$ cat src/rtl/rr_mux_arbiter.sv
// Round-robin packet arbiter steering N_REQ producers onto one channel via a 2:1 mux tree.
// Optional stall watchdog enabled by defining RR_MUX_ARB_WATCHDOG_EN.
module rr_mux_arbiter #(
    parameter int N_REQ   = 4,
    parameter int WIDTH   = 8,
    parameter int TIMEOUT = 15
) (
    input  logic                     clk,
    input  logic                     rst,
    input  logic [N_REQ-1:0]         req_valid,
    input  logic [N_REQ*WIDTH-1:0]   req_data,
    input  logic [N_REQ-1:0]         req_last,
    output logic [N_REQ-1:0]         req_ready,
    output logic                     out_valid,
    output logic [WIDTH-1:0]         out_data,
    output logic                     out_last,
    input  logic                     out_ready,
    output logic [N_REQ-1:0]         grant,
`ifdef RR_MUX_ARB_WATCHDOG_EN
    output logic                     timeout,
`endif
    output logic                     busy
);

    localparam int PW = $clog2(N_REQ);
    localparam int P  = 1 << PW;

    if (N_REQ < 2 || N_REQ > 16 || TIMEOUT < 1 || TIMEOUT > 255) begin : g_bad_param
        $error("rr_mux_arbiter: illegal parameter value");
    end

    typedef enum logic {S_IDLE, S_LOCKED} state_t;

    state_t              r_state, w_state_nxt;
    logic [N_REQ-1:0]    r_grant, w_grant_nxt;
    logic [PW-1:0]       r_ptr, w_ptr_nxt;
    logic [PW-1:0]       w_gidx, w_gidx_inc, w_arb_idx;
    logic                w_any, w_locked, w_xfer, w_done, w_to;
    logic [P*WIDTH-1:0]  w_pad;
    logic [WIDTH-1:0]    w_node [P];

    assign w_locked = (r_state == S_LOCKED);

    always_comb begin
        w_gidx = '0;
        for (int i = 0; i < N_REQ; i++)
            if (r_grant[i]) w_gidx = PW'(i);
    end

    assign w_gidx_inc = (w_gidx == PW'(N_REQ - 1)) ? '0 : w_gidx + PW'(1);

    // Descending scan so the requester closest to r_ptr overwrites the rest.
    always_comb begin
        w_any     = 1'b0;
        w_arb_idx = '0;
        for (int k = N_REQ - 1; k >= 0; k--) begin
            if (req_valid[(int'(r_ptr) + k) % N_REQ]) begin
                w_any     = 1'b1;
                w_arb_idx = PW'((int'(r_ptr) + k) % N_REQ);
            end
        end
    end

    // Binary mux tree, folded in place: each level halves the live nodes.
    assign w_pad = (P*WIDTH)'(req_data);
    always_comb begin
        for (int i = 0; i < P; i++)
            w_node[i] = w_pad[i*WIDTH +: WIDTH];
        for (int l = 0; l < PW; l++)
            for (int i = 0; i < P/2; i++)
                if (i < (P >> (l + 1)))
                    w_node[i] = w_gidx[l] ? w_node[2*i+1] : w_node[2*i];
    end

    // Only the registered grant gates the channel, so idle cycles output zeros.
    assign out_valid = |(req_valid & r_grant);
    assign out_last  = |(req_last & r_grant);
    assign out_data  = w_locked ? w_node[0] : '0;
    assign req_ready = r_grant & {N_REQ{out_ready}};
    assign grant     = r_grant;
    assign busy      = w_locked;

    assign w_xfer = out_valid & out_ready;
    assign w_done = w_xfer & out_last;

`ifdef RR_MUX_ARB_WATCHDOG_EN
    logic [7:0] r_stall, w_stall_nxt;
    logic       r_timeout;

    assign w_to        = w_locked && !w_xfer && (r_stall == 8'(TIMEOUT - 1));
    assign w_stall_nxt = (!w_locked || w_xfer || w_to) ? 8'd0 : r_stall + 8'd1;
    assign timeout     = r_timeout;

    always_ff @(posedge clk or posedge rst) begin
        if (rst) begin
            r_stall   <= 8'd0;
            r_timeout <= 1'b0;
        end else begin
            r_stall   <= w_stall_nxt;
            r_timeout <= w_to;
        end
    end
`else
    assign w_to = 1'b0;
`endif

    always_comb begin
        w_state_nxt = r_state;
        w_grant_nxt = r_grant;
        w_ptr_nxt   = r_ptr;
        case (r_state)
            S_IDLE: begin
                if (w_any) begin
                    w_state_nxt = S_LOCKED;
                    w_grant_nxt = N_REQ'(1) << w_arb_idx;
                end
            end
            S_LOCKED: begin
                if (w_done || w_to) begin
                    w_state_nxt = S_IDLE;
                    w_grant_nxt = '0;
                    w_ptr_nxt   = w_gidx_inc;
                end
            end
            default: begin
                w_state_nxt = S_IDLE;
                w_grant_nxt = '0;
            end
        endcase
    end

    always_ff @(posedge clk or posedge rst) begin
        if (rst) begin
            r_state <= S_IDLE;
            r_grant <= '0;
            r_ptr   <= '0;
        end else begin
            r_state <= w_state_nxt;
            r_grant <= w_grant_nxt;
            r_ptr   <= w_ptr_nxt;
        end
    end

endmodule
$ cat config.mk
export PLATFORM = ihp-sg13g2
export DESIGN_NAME = rr_mux_arbiter
export DESIGN_NICKNAME = d
export VERILOG_FILES = /design/src/rtl/rr_mux_arbiter.sv
export SDC_FILE = /design/constraint.sdc
export NUM_CORES = 1
export LEC_CHECK = 0
export ABC_AREA = 1
export BUFFER_PORTS_ARGS = -buffer_cell sg13g2_buf_4
export CORE_UTILIZATION = 25
export CTS_CLUSTER_SIZE = 7
export DETAILED_ROUTE_END_ITERATION = 12
export GPL_ROUTABILITY_DRIVEN = 1
export PLACE_DENSITY = 0.45
export SYNTH_ARGS = -nofsm -noshare
export SYNTH_HDL_FRONTEND = slang
export SYNTH_SLANG_ARGS = --single-unit
export TNS_END_PERCENT = 100
$ cat constraint.sdc
create_clock -name clk -period 2.75 [get_ports clk]
set_input_delay 0.275 -clock clk [delete_from_list [all_inputs] [get_ports clk]]
set_output_delay 0.275 -clock clk [all_outputs]
set_load 0.01 [all_outputs]
==> qor.yml, run 1 <==
status: "complete, no violations"
p_clk_share_pct: 6.3
regArea_um2: 343
clk_path_buf_depth: 2
internal_power_w: 0.000577
cp-end-kind: "output pin"
nWellTaps: 0
ctsResizeCount: 0
nFillCells: 469
cts_setup_buffers: 0
netSwitchingPower_w: 0.000469
critPathKind: "reg -> out"
fin_area_um2: 2650
wl_per_cell_um: 21.8
p_comb_share_pct: 72.8
ant_nets: 0
avgSynthCellArea_um2: 10.2
yosysSeqAreaShare_pct: 19.8
pin_count: 62
grt_pass1_wl_um: 8180
ys_seq_elements: 7
rsz0062_at_grt: "false"
grt.total_usage_pct: 5.15
worstPathMaxFanout: 8
grt_antenna_before_repair: 0
fmaxAchievable_mhz: 630
synth_warnings: 1
die_w_um: 118
cts_made_buffers: 3
fin_nets: 281
vias: 1223
grt_remaining_overflow: 0
max-vdd-ir-drop_mv: 2.97
synth_nets: 212
hold_viol_final: 0
metal4_length_um: 36
dieHeight_um: 118
via_per_inst: 5.16
yosys.cell_types.count: 21
power-per-cell-area_nw_per_um2: 396
yosys-top-cells-area: "dfrbpq_1, nand2_1, a21oi_1"
fin_skew_ps: 5.40
cts_tree: "done"
cp.required_ps: 2480
leakage_nw: 255
synth_top_cell_by_area: "dfrbpq_1"
reg2regPathDepth: 10
clkSinkCount: 7
place_area_um2: 2600
syn2layout_area_growth_pct: 53.0
metal3_length_um: 2270
drive_gt1_share_pct: 37.6
multi_input_area_um2: 1090
clk_pin_slew_ps: 40
max_slew_margin_pct: 90.8
cp.arrival_ps: 1310
gp_congestion: 0.555
root_buffer: "buf_4"
drt_iter0_drc: 39
drv_fanout: 0
critPathLaunchType: "flop"
synth_most_common_cell: "nand2_1"
metal2_length_um: 2870
synth_flop_cell: "dfrbpq_1"
clkLatencyLatePin_ps: 160
grt_pass1_vias: 1307
swShare_pct: 44.8
antennaDiodeCount: 0
core_area_um2: 6550
die_area_um2: 14000
drv_slew: 0
holdWs_ps: 348
pwr-share-seq_pct: 20.9
hold_path_class: "reg -> reg"
grt_max_degree: 9
p_total_w: 0.00105
syn-cell-area_um2: 1730
drt-pass1-iter-count: 4
tightestPinTransition_ps: 232
netlist_instances: 169
port_buffers: 61
period_needed_ps: 1590
rrSetupSlack_ps: 1490
fin_tns_setup_ps: 0
synth_common_cells: "nand2_1, inv_1, a21oi_1, o21ai_1, nand2_2"
drc: 0
rows: 21
start_util_pct: 26.4
htree_levels: 1
wirelength_um: 5170
finalCritPeriodShare_pct: 57.7
yosysTopAreaCellShare_pct: 19.8
maxCapViolations: 0
setup_viol: 0
min_path_cells: 2
hold_buffers: 0
dp_hpwl_um: 4640
## power groups by stage
stage	Combinational [W]	Sequential, W	Clock [W]
after floorplan	0.000459	0.000216	0
after CTS	0.000771	0.000221	0.0000683
after global routing	0.000846	0.000225	0.0000735
after detailed placement	0.000769	0.000222	0
after global placement	0.000771	0.000221	0
final	0.000762	0.000219	0.0000661
## registers in the layout (all words and copies together) (netlist names)
signal	count
busy	1
grant	4
r_ptr	2
## layout make-up
cell class,instances,area share (%)
multi-input combinational,121,41.2
timing repair buffer,69,35.7
sequential,7,13.0
inverter,36,8.30
clock buffer,3,1.65
clock inverter,1,0.206
## path summary, 6_finish.rpt
path / end / from
worst min-delay path: grant[0]$_DFFE_PP0P_ / grant[0]$_DFFE_PP0P_
worst max-delay path: out_data[1] / grant[1]$_DFFE_PP0P_
max in group asynchronous: r_ptr[1]$_DFFE_PP0P_ / rst
min in group asynchronous: busy$_DFF_PP0_ / rst
worst max register to register: grant[2]$_DFFE_PP0P_ / r_ptr[0]$_DFFE_PP0P_
worst min register to register: grant[0]$_DFFE_PP0P_ / grant[0]$_DFFE_PP0P_
## worst max-delay path, stage by stage, from the launching register on
cell	delay (ps)
dfrbpq_1	260
a21oi_1	120
inv_1	100
buf_1	160
buf_1	190
o21ai_1	110
a21oi_1	100
buf_4	120
## logic make-up (layout without fill, tap and decap cells)
logic type                after synthesis  in the layout  share of synthesized area, %
and+or+nand+nor                        69             69                          34.5
AOI/OAI and AO/OA                      50             50                          26.9
buffers and inverters                  41            109                          17.1
DFF                                     7              7                          19.8
xor gates and xnor gates                2              2                          1.68
## placed cells by master, fill, tap and decap left out
cell	Yosys	routed
dfrbpq_1	7	7
inv_8	1	1
inv_4	2	2
a21oi_1	27	27
nor3_1	1	1
nand2_1	34	34
nor3_2	1	1
inv_1	33	34
nand2_2	12	12
buf_4	0	64
nor2b_2	1	1
o21ai_1	21	21
nor2_1	8	8
nand3b_1	1	1
xor2_1	1	1
nand3_1	5	5
a21oi_2	2	2
nor2_2	6	6
xnor2_1	1	1
buf_1	3	8
## through the flow
stage,setup slack (ps),util (%),instances
floorplan,1670,-,169
global placement,1430,39.6,233
detailed placement,1340,39.6,233
CTS,1150,40.4,237
global route,1040,40.4,237
finish,1160,40.4,237
## metal layers
layer,GRT usage (%),part of all wire (%),vias to the layer above
Metal5,0,0,-
Metal3,8.14,44,12
Metal1,-,-,673
Metal2,13.1,55,538
Metal4,0,0.70,0
(Power assumes the default switching activity.)
==> run 2: changes to the inputs <==
--- a/config.mk
+++ b/config.mk
@@ -11,7 +11,7 @@
 export CTS_CLUSTER_SIZE = 7
 export DETAILED_ROUTE_END_ITERATION = 12
 export GPL_ROUTABILITY_DRIVEN = 1
-export PLACE_DENSITY = 0.45
+export PLACE_DENSITY = 0.47
 export SYNTH_ARGS = -nofsm -noshare
 export SYNTH_HDL_FRONTEND = slang
 export SYNTH_SLANG_ARGS = --single-unit
==> constraint.sdc (replaced) <==
create_clock -name clk -period 1.4 [get_ports clk]
set_input_delay 0.14 -clock clk [delete_from_list [all_inputs] [get_ports clk]]
set_output_delay 0.14 -clock clk [all_outputs]
set_load 0.01 [all_outputs]
==> run 2 against run 1 <==
Effect of this change:
- setup slack lost 1000 ps
- global-route usage did not move
- die area did not move
- clock-buffer cell count unchanged
- sequential share of layout area about the same
- wire length grew 2.5%
- core utilization rose by 0.22 points
- largest cell class unchanged
==> qor.yml, run 2 (same netlist as run 1, synthesis figures left out) <==
drc: 0  # unchanged
clk_path_buf_depth: 2  # unchanged
antennaDiodeCount: 0  # unchanged
cp_slowest_stage_delay_ps: 250  # was 260 ps
via_per_inst: 4.96  # was 5.16
die_w_um: 118  # unchanged
rows: 21  # unchanged
gp_congestion: 0.457  # was 0.555
fmaxAchievable_mhz: 782
grt.total_usage_pct: 5.15  # unchanged
utilization_pct: 40.6  # was 40.4%
grt_busiest_layer: "Metal2"  # unchanged
cp.required_ps: 1260  # was 2480 ps
cts_tree: "done"  # unchanged
pin_count: 62  # unchanged
drt-pass1-iter-count: 4  # unchanged
finalWorstSetupSlack_ps: 121  # was 1160 ps
final_common_cell: "buf_4"  # unchanged
critPathLaunchType: "flop"  # unchanged
crit_slowest_cell: "dfrbpq_1"  # unchanged
rsz0062_at_grt: "false"  # unchanged
wl_per_cell_um: 22.3  # was 21.8 µm
status: "complete, no violations"  # unchanged
dieHeight_um: 118  # unchanged
maxCapViolations: 0  # unchanged
largest_reg_flops: 4  # unchanged
power-per-cell-area_nw_per_um2: 783  # was 396 nW/µm²
wirelength_um: 5300  # was 5170 µm
hold_buffers: 0  # unchanged
worst-path-buf-inv: 3  # was 4
drive_gt1_share_pct: 39.1  # was 37.6%
metal3_usage_pct: 8.63  # was 8.14%
core_area_um2: 6550  # unchanged
grt_pass1_vias: 1223  # was 1307
regArea_um2: 345  # was 343 µm²
leakage_nw: 259  # was 255 nW
max_slew_margin_pct: 91.1  # was 90.8%
ant_nets: 0  # unchanged
multi_input_area_um2: 1090  # unchanged
max-vdd-ir-drop_mv: 14.5  # was 2.97 mV
worstPathMaxFanout: 8  # unchanged
fin_skew_ps: 1.85  # was 5.40 ps
die_area_um2: 14000  # unchanged
drt_iter0_drc: 28  # was 39
final_cell_mix: "buf_4, nand2_1, inv_1, a21oi_1, o21ai_1"  # was buf_4, inv_1, nand2_1, a21oi_1, o21ai_1
crit_path_frequent_cell: "a21oi_1"
root_buffer: "buf_4"  # unchanged
hold_path_class: "in -> reg"  # was reg -> reg
clkLatencyLatePin_ps: 160  # about the same
grt_remaining_overflow: 0  # unchanged
critPathKind: "reg -> out"  # unchanged
drv_fanout: 0  # unchanged
start_util_pct: 26.4  # unchanged
grt.metal4_usage_pct: 0  # unchanged
drv_slew: 0  # unchanged
grt_antenna_before_repair: 0  # unchanged
hold_viol_final: 0  # unchanged
grt_pass1_wl_um: 8150  # was 8180 µm
cts_made_buffers: 3  # unchanged
setup_viol: 0  # unchanged
nFillCells: 445  # was 469
dp_slack_ps: 209  # was 1340 ps
tightestPinTransition_ps: 224  # was 232 ps
critPathTopFamily: "buffers and inverters"  # unchanged
cp.arrival_ps: 1140  # was 1310 ps
syn2layout_area_growth_pct: 53.8  # was 53.0%
nWellTaps: 0  # unchanged
port_buffers: 61  # unchanged
vias: 1181  # was 1223
grt_max_degree: 9  # unchanged
holdWs_ps: 280  # was 348 ps
finalCritPeriodShare_pct: 91.4
clk_pin_slew_ps: 30  # was 40 ps
htree_levels: 1  # unchanged
clkSinkCount: 7  # unchanged
use_metal2_pct: 12.4  # was 13.1%
period_needed_ps: 1280
cp-end-kind: "output pin"  # unchanged
fin_tns_setup_ps: 0  # unchanged
fin_nets: 282  # was 281
crit_chain: "buf_2, nor2_2, buf_1, a21oi_1, o21ai_1, a21oi_1, buf_4"  # was a21oi_1, inv_1, buf_1, buf_1, o21ai_1, a21oi_1, buf_4
dp_hpwl_um: 4740  # was 4640 µm
run 2: cell count changes in the layout (fill, tap and decap cells not counted), sizes merged:
cell and delta:
buf +1
run 2: stage by stage:
step	instance area [µm²]	power, W	std cells
5_1_grt	2660	0.00228	238
4_1_cts	2660	0.00211	238
3_5_place_dp	2610	0.00197	234
3_3_place_gp	2610	0.00196	234
6_report	2660	0.00208	238
2_1_floorplan	1730	0.00133	169
run 2: path summary, 6_finish.rpt:
kind / from / to / slack, ps / depth (start not counted)
max reg2reg: r_ptr[0]$_DFFE_PP0P_ / grant[0]$_DFFE_PP0P_ / 210 / 11
min reg2reg: busy$_DFF_PP0_ / busy$_DFF_PP0_ / 360 / 2
max: grant[3]$_DFFE_PP0P_ / out_data[5] / 120 / 7
min in group asynchronous: rst / grant[2]$_DFFE_PP0P_ / 340 / 2
min: out_ready / r_ptr[1]$_DFFE_PP0P_ / 280 / 5
max in group asynchronous: rst / r_ptr[0]$_DFFE_PP0P_ / 1040 / 2
run 2: metal layers:
metal	share of wire [%]	wire [µm]
Metal2	55	2910
Metal3	45	2390
Metal4	0	0
Metal5	0	0
run 2: worst register-to-register path: stages, from the launching register on:
cell	delay [ps]
dfrbpq_1	310
buf_1	180
nand2_2	70
a21oi_1	110
nor2_1	60
nand2_2	40
nand2_1	40
nand2_1	40
nand2_2	70
nor2b_2	60
nand2_1	50
nand2_1	30
run 2: cell type report:
| class | instances | share of cell area [%] |
|---|---|---|
| sequential | 7 | 13.0 |
| clock inverter | 1 | 0.205 |
| timing repair buffer | 70 | 35.9 |
| clock buffer | 3 | 1.64 |
| inverter | 36 | 8.32 |
| multi-input combinational | 121 | 41.0 |
run 2: repair_timing:
item                                    4_1_cts  5_1_grt
resized for setup                             0        2
endpoints found under the setup margin        0        6
setup buffers                                 0        0
endpoints found under the hold margin         0        0
run 2: report_power, final:
part / internal (W) / switching [W] / total, W
clock network: 0.0000803 / 0.0000463 / 0.000127
registers: 0.000364 / 0.0000881 / 0.000452
logic: 0.000701 / 0.000801 / 0.00150
==> run 3: changes to the inputs <==
--- a/config.mk
+++ b/config.mk
@@ -7,6 +7,7 @@
 export LEC_CHECK = 0
 export ABC_AREA = 1
 export BUFFER_PORTS_ARGS = -buffer_cell sg13g2_buf_4
+export CORE_ASPECT_RATIO = 1.5
 export CORE_UTILIZATION = 25
 export CTS_CLUSTER_SIZE = 7
 export DETAILED_ROUTE_END_ITERATION = 12
==> run 3 against run 2 <==
Effect of this change:
- hold slack gained 74 ps
- global-route usage is 0.42 points higher
- register-to-register slack got worse by 20 ps
==> qor.yml, run 3 (same netlist as run 1, synthesis figures left out) <==
status: "complete, no violations"  # unchanged
hold_path_class: "in -> async"  # was in -> reg
grt_pass1_vias: 1262  # was 1223
timing.rr.start: "r_ptr[0]$_DFFE_PP0P_"  # unchanged
die_w_um: 103  # was 118 µm
fin_nets: 283  # was 282
setup_viol: 0  # unchanged
root_buffer: "buf_4"  # unchanged
cts_setup_buffers: 0  # unchanged
swShare_pct: 45.3  # was 44.9%
multi_input_area_um2: 1090  # unchanged
wirelength_um: 5460  # was 5300 µm
p_clk_share_pct: 6.3  # was 6.1%
clk_pin_slew_ps: 40  # was 30 ps
finalCritPeriodShare_pct: 87.5  # was 91.4%
clkSinkCount: 7  # unchanged
hold_buffers: 0  # unchanged
hold_viol_final: 0  # unchanged
metal4_length_um: 39  # was 0 µm
cp.required_ps: 1260  # about the same
maxCapViolations: 0  # unchanged
grt_max_degree: 9  # unchanged
port_buffers: 61  # unchanged
grt_antenna_before_repair: 0  # unchanged
crit_path_start: "grant[2]$_DFFE_PP0P_"  # was grant[3]$_DFFE_PP0P_
pwr-share-seq_pct: 21.5  # was 21.7%
via_per_inst: 5.09  # was 4.96
drive_gt1_share_pct: 38.5  # was 39.1%
place_area_um2: 2610  # about the same
metal2_length_um: 3020  # was 2910 µm
critPathTopFamily: "buffers and inverters"  # unchanged
ctsResizeCount: 0  # unchanged
gp_congestion: 0.527  # was 0.457
internal_power_w: 0.00115  # about the same
rrSetupSlack_ps: 190  # was 210 ps
dp_slack_ps: 205  # was 209 ps
cp_slowest_stage_delay_ps: 240  # was 250 ps
grt.total_usage_pct: 5.57  # was 5.15%
drv_fanout: 0  # unchanged
crit_chain: "inv_4, a21oi_1, inv_1, buf_1, o21ai_1, a21oi_1, buf_4"  # was buf_2, nor2_2, buf_1, a21oi_1, o21ai_1, a21oi_1, buf_4
drt-pass1-iter-count: 4  # unchanged
rows: 26  # was 21
pin_count: 62  # unchanged
tightestPinTransition_ps: 234  # was 224 ps
fin_skew_ps: 4.33  # was 1.85 ps
period_needed_ps: 1230  # was 1280 ps
drt_iter0_drc: 56  # was 28
max_slew_margin_pct: 90.7  # was 91.1%
worst-path-buf-inv: 4  # was 3
dieHeight_um: 137  # was 118 µm
fin_area_um2: 2670  # was 2660 µm²
worstPathMaxFanout: 7  # was 8
p_comb_share_pct: 72.2  # about the same
antennaDiodeCount: 0  # unchanged
syn2layout_area_growth_pct: 54.1  # was 53.8%
grt_pass1_wl_um: 8650  # was 8150 µm
critPathLaunchType: "flop"  # unchanged
power-per-cell-area_nw_per_um2: 788  # was 783 nW/µm²
drc: 0  # unchanged
fmaxAchievable_mhz: 816  # was 782 MHz
metal3_length_um: 2390  # about the same
final_common_cell: "buf_4"  # unchanged
regToRegEndpoint: "grant[1]$_DFFE_PP0P_"  # was grant[0]$_DFFE_PP0P_
cp.arrival_ps: 1090  # was 1140 ps
largest_reg_flops: 4  # unchanged
rsz0062_at_grt: "false"  # unchanged
dp_hpwl_um: 4930  # was 4740 µm
top_layer: "Metal5"
drv_slew: 0  # unchanged
nWellTaps: 0  # unchanged
die_area_um2: 14100  # was 14000 µm²
core_area_um2: 6600  # was 6550 µm²
wl_per_cell_um: 22.8  # was 22.3 µm
vias: 1216  # was 1181
grt_remaining_overflow: 0  # unchanged
cp-end-kind: "output pin"  # unchanged
htree_levels: 1  # unchanged
leakage_nw: 259  # about the same
fin_tns_setup_ps: 0  # unchanged
cts_tree: "done"  # unchanged
clk_path_buf_depth: 2  # unchanged
max-vdd-ir-drop_mv: 4.12  # was 14.5 mV
final_cell_mix: "buf_4, inv_1, nand2_1, a21oi_1, o21ai_1"  # was buf_4, nand2_1, inv_1, a21oi_1, o21ai_1
nFillCells: 469  # was 445
regArea_um2: 347  # was 345 µm²
clkLatencyLatePin_ps: 160  # about the same
netSwitchingPower_w: 0.000952  # was 0.000935 W
finalWorstSetupSlack_ps: 175  # was 121 ps
crit_slowest_cell: "dfrbpq_2"  # was dfrbpq_1
ant_nets: 0  # unchanged
start_util_pct: 26.2  # was 26.4%
cts_made_buffers: 3  # unchanged
critPathKind: "reg -> out"  # unchanged
reg2regPathDepth: 9  # was 11
crit_path_frequent_cell: "a21oi_1"  # unchanged
==> run 3: cell type report <==
class | instances | share of cell area, %
Inverter | 36 | 8.24
Multi-Input combinational cell | 121 | 40.9
Timing Repair Buffer | 71 | 36.0
Sequential cell | 7 | 13.0
Clock inverter | 1 | 0.204
Clock buffer | 3 | 1.63
==> run 3: power by group through the flow <==
stage / sequential [W] / combinational (W) / clock [W]
2_1_floorplan: 0.000425 / 0.000901 / 0
3_3_place_gp: 0.000451 / 0.00153 / 0
3_5_place_dp: 0.000455 / 0.00154 / 0
4_1_cts: 0.000453 / 0.00155 / 0.000136
5_1_grt: 0.000468 / 0.00171 / 0.000151
6_report: 0.000452 / 0.00152 / 0.000132
==> run 3: per-layer routing <==
metal	global-route usage (%)	vias up
Metal5	0	-
Metal4	0	5
Metal3	8.13	13
Metal2	15.0	522
Metal1	-	676
==> run 3: worst max-delay path by stage <==
stage | end | slack [ps] | cells after the start
final | out_data[2] | 170 | 7
after global routing | out_data[0] | 20 | 7
after CTS | out_data[5] | 30 | 7
after detailed placement | grant[1]$_DFFE_PP0P_ | 210 | 9
after global placement | grant[1]$_DFFE_PP0P_ | 230 | 9
after floorplan | grant[2]$_DFFE_PP0P_ | 440 | 8
==> run 3: through the flow <==
| stage | power (W) | hold slack, ps | util [%] | std cells |
|---|---|---|---|---|
| 6_report | 0.00210 | 353 | 40.4 | 239 |
| 5_1_grt | 0.00233 | 360 | 40.4 | 239 |
| 2_1_floorplan | 0.00133 | 327 | - | 169 |
| 4_1_cts | 0.00214 | 351 | 40.3 | 239 |
| 3_5_place_dp | 0.00199 | 340 | 39.5 | 235 |
| 3_3_place_gp | 0.00198 | 338 | 39.5 | 235 |
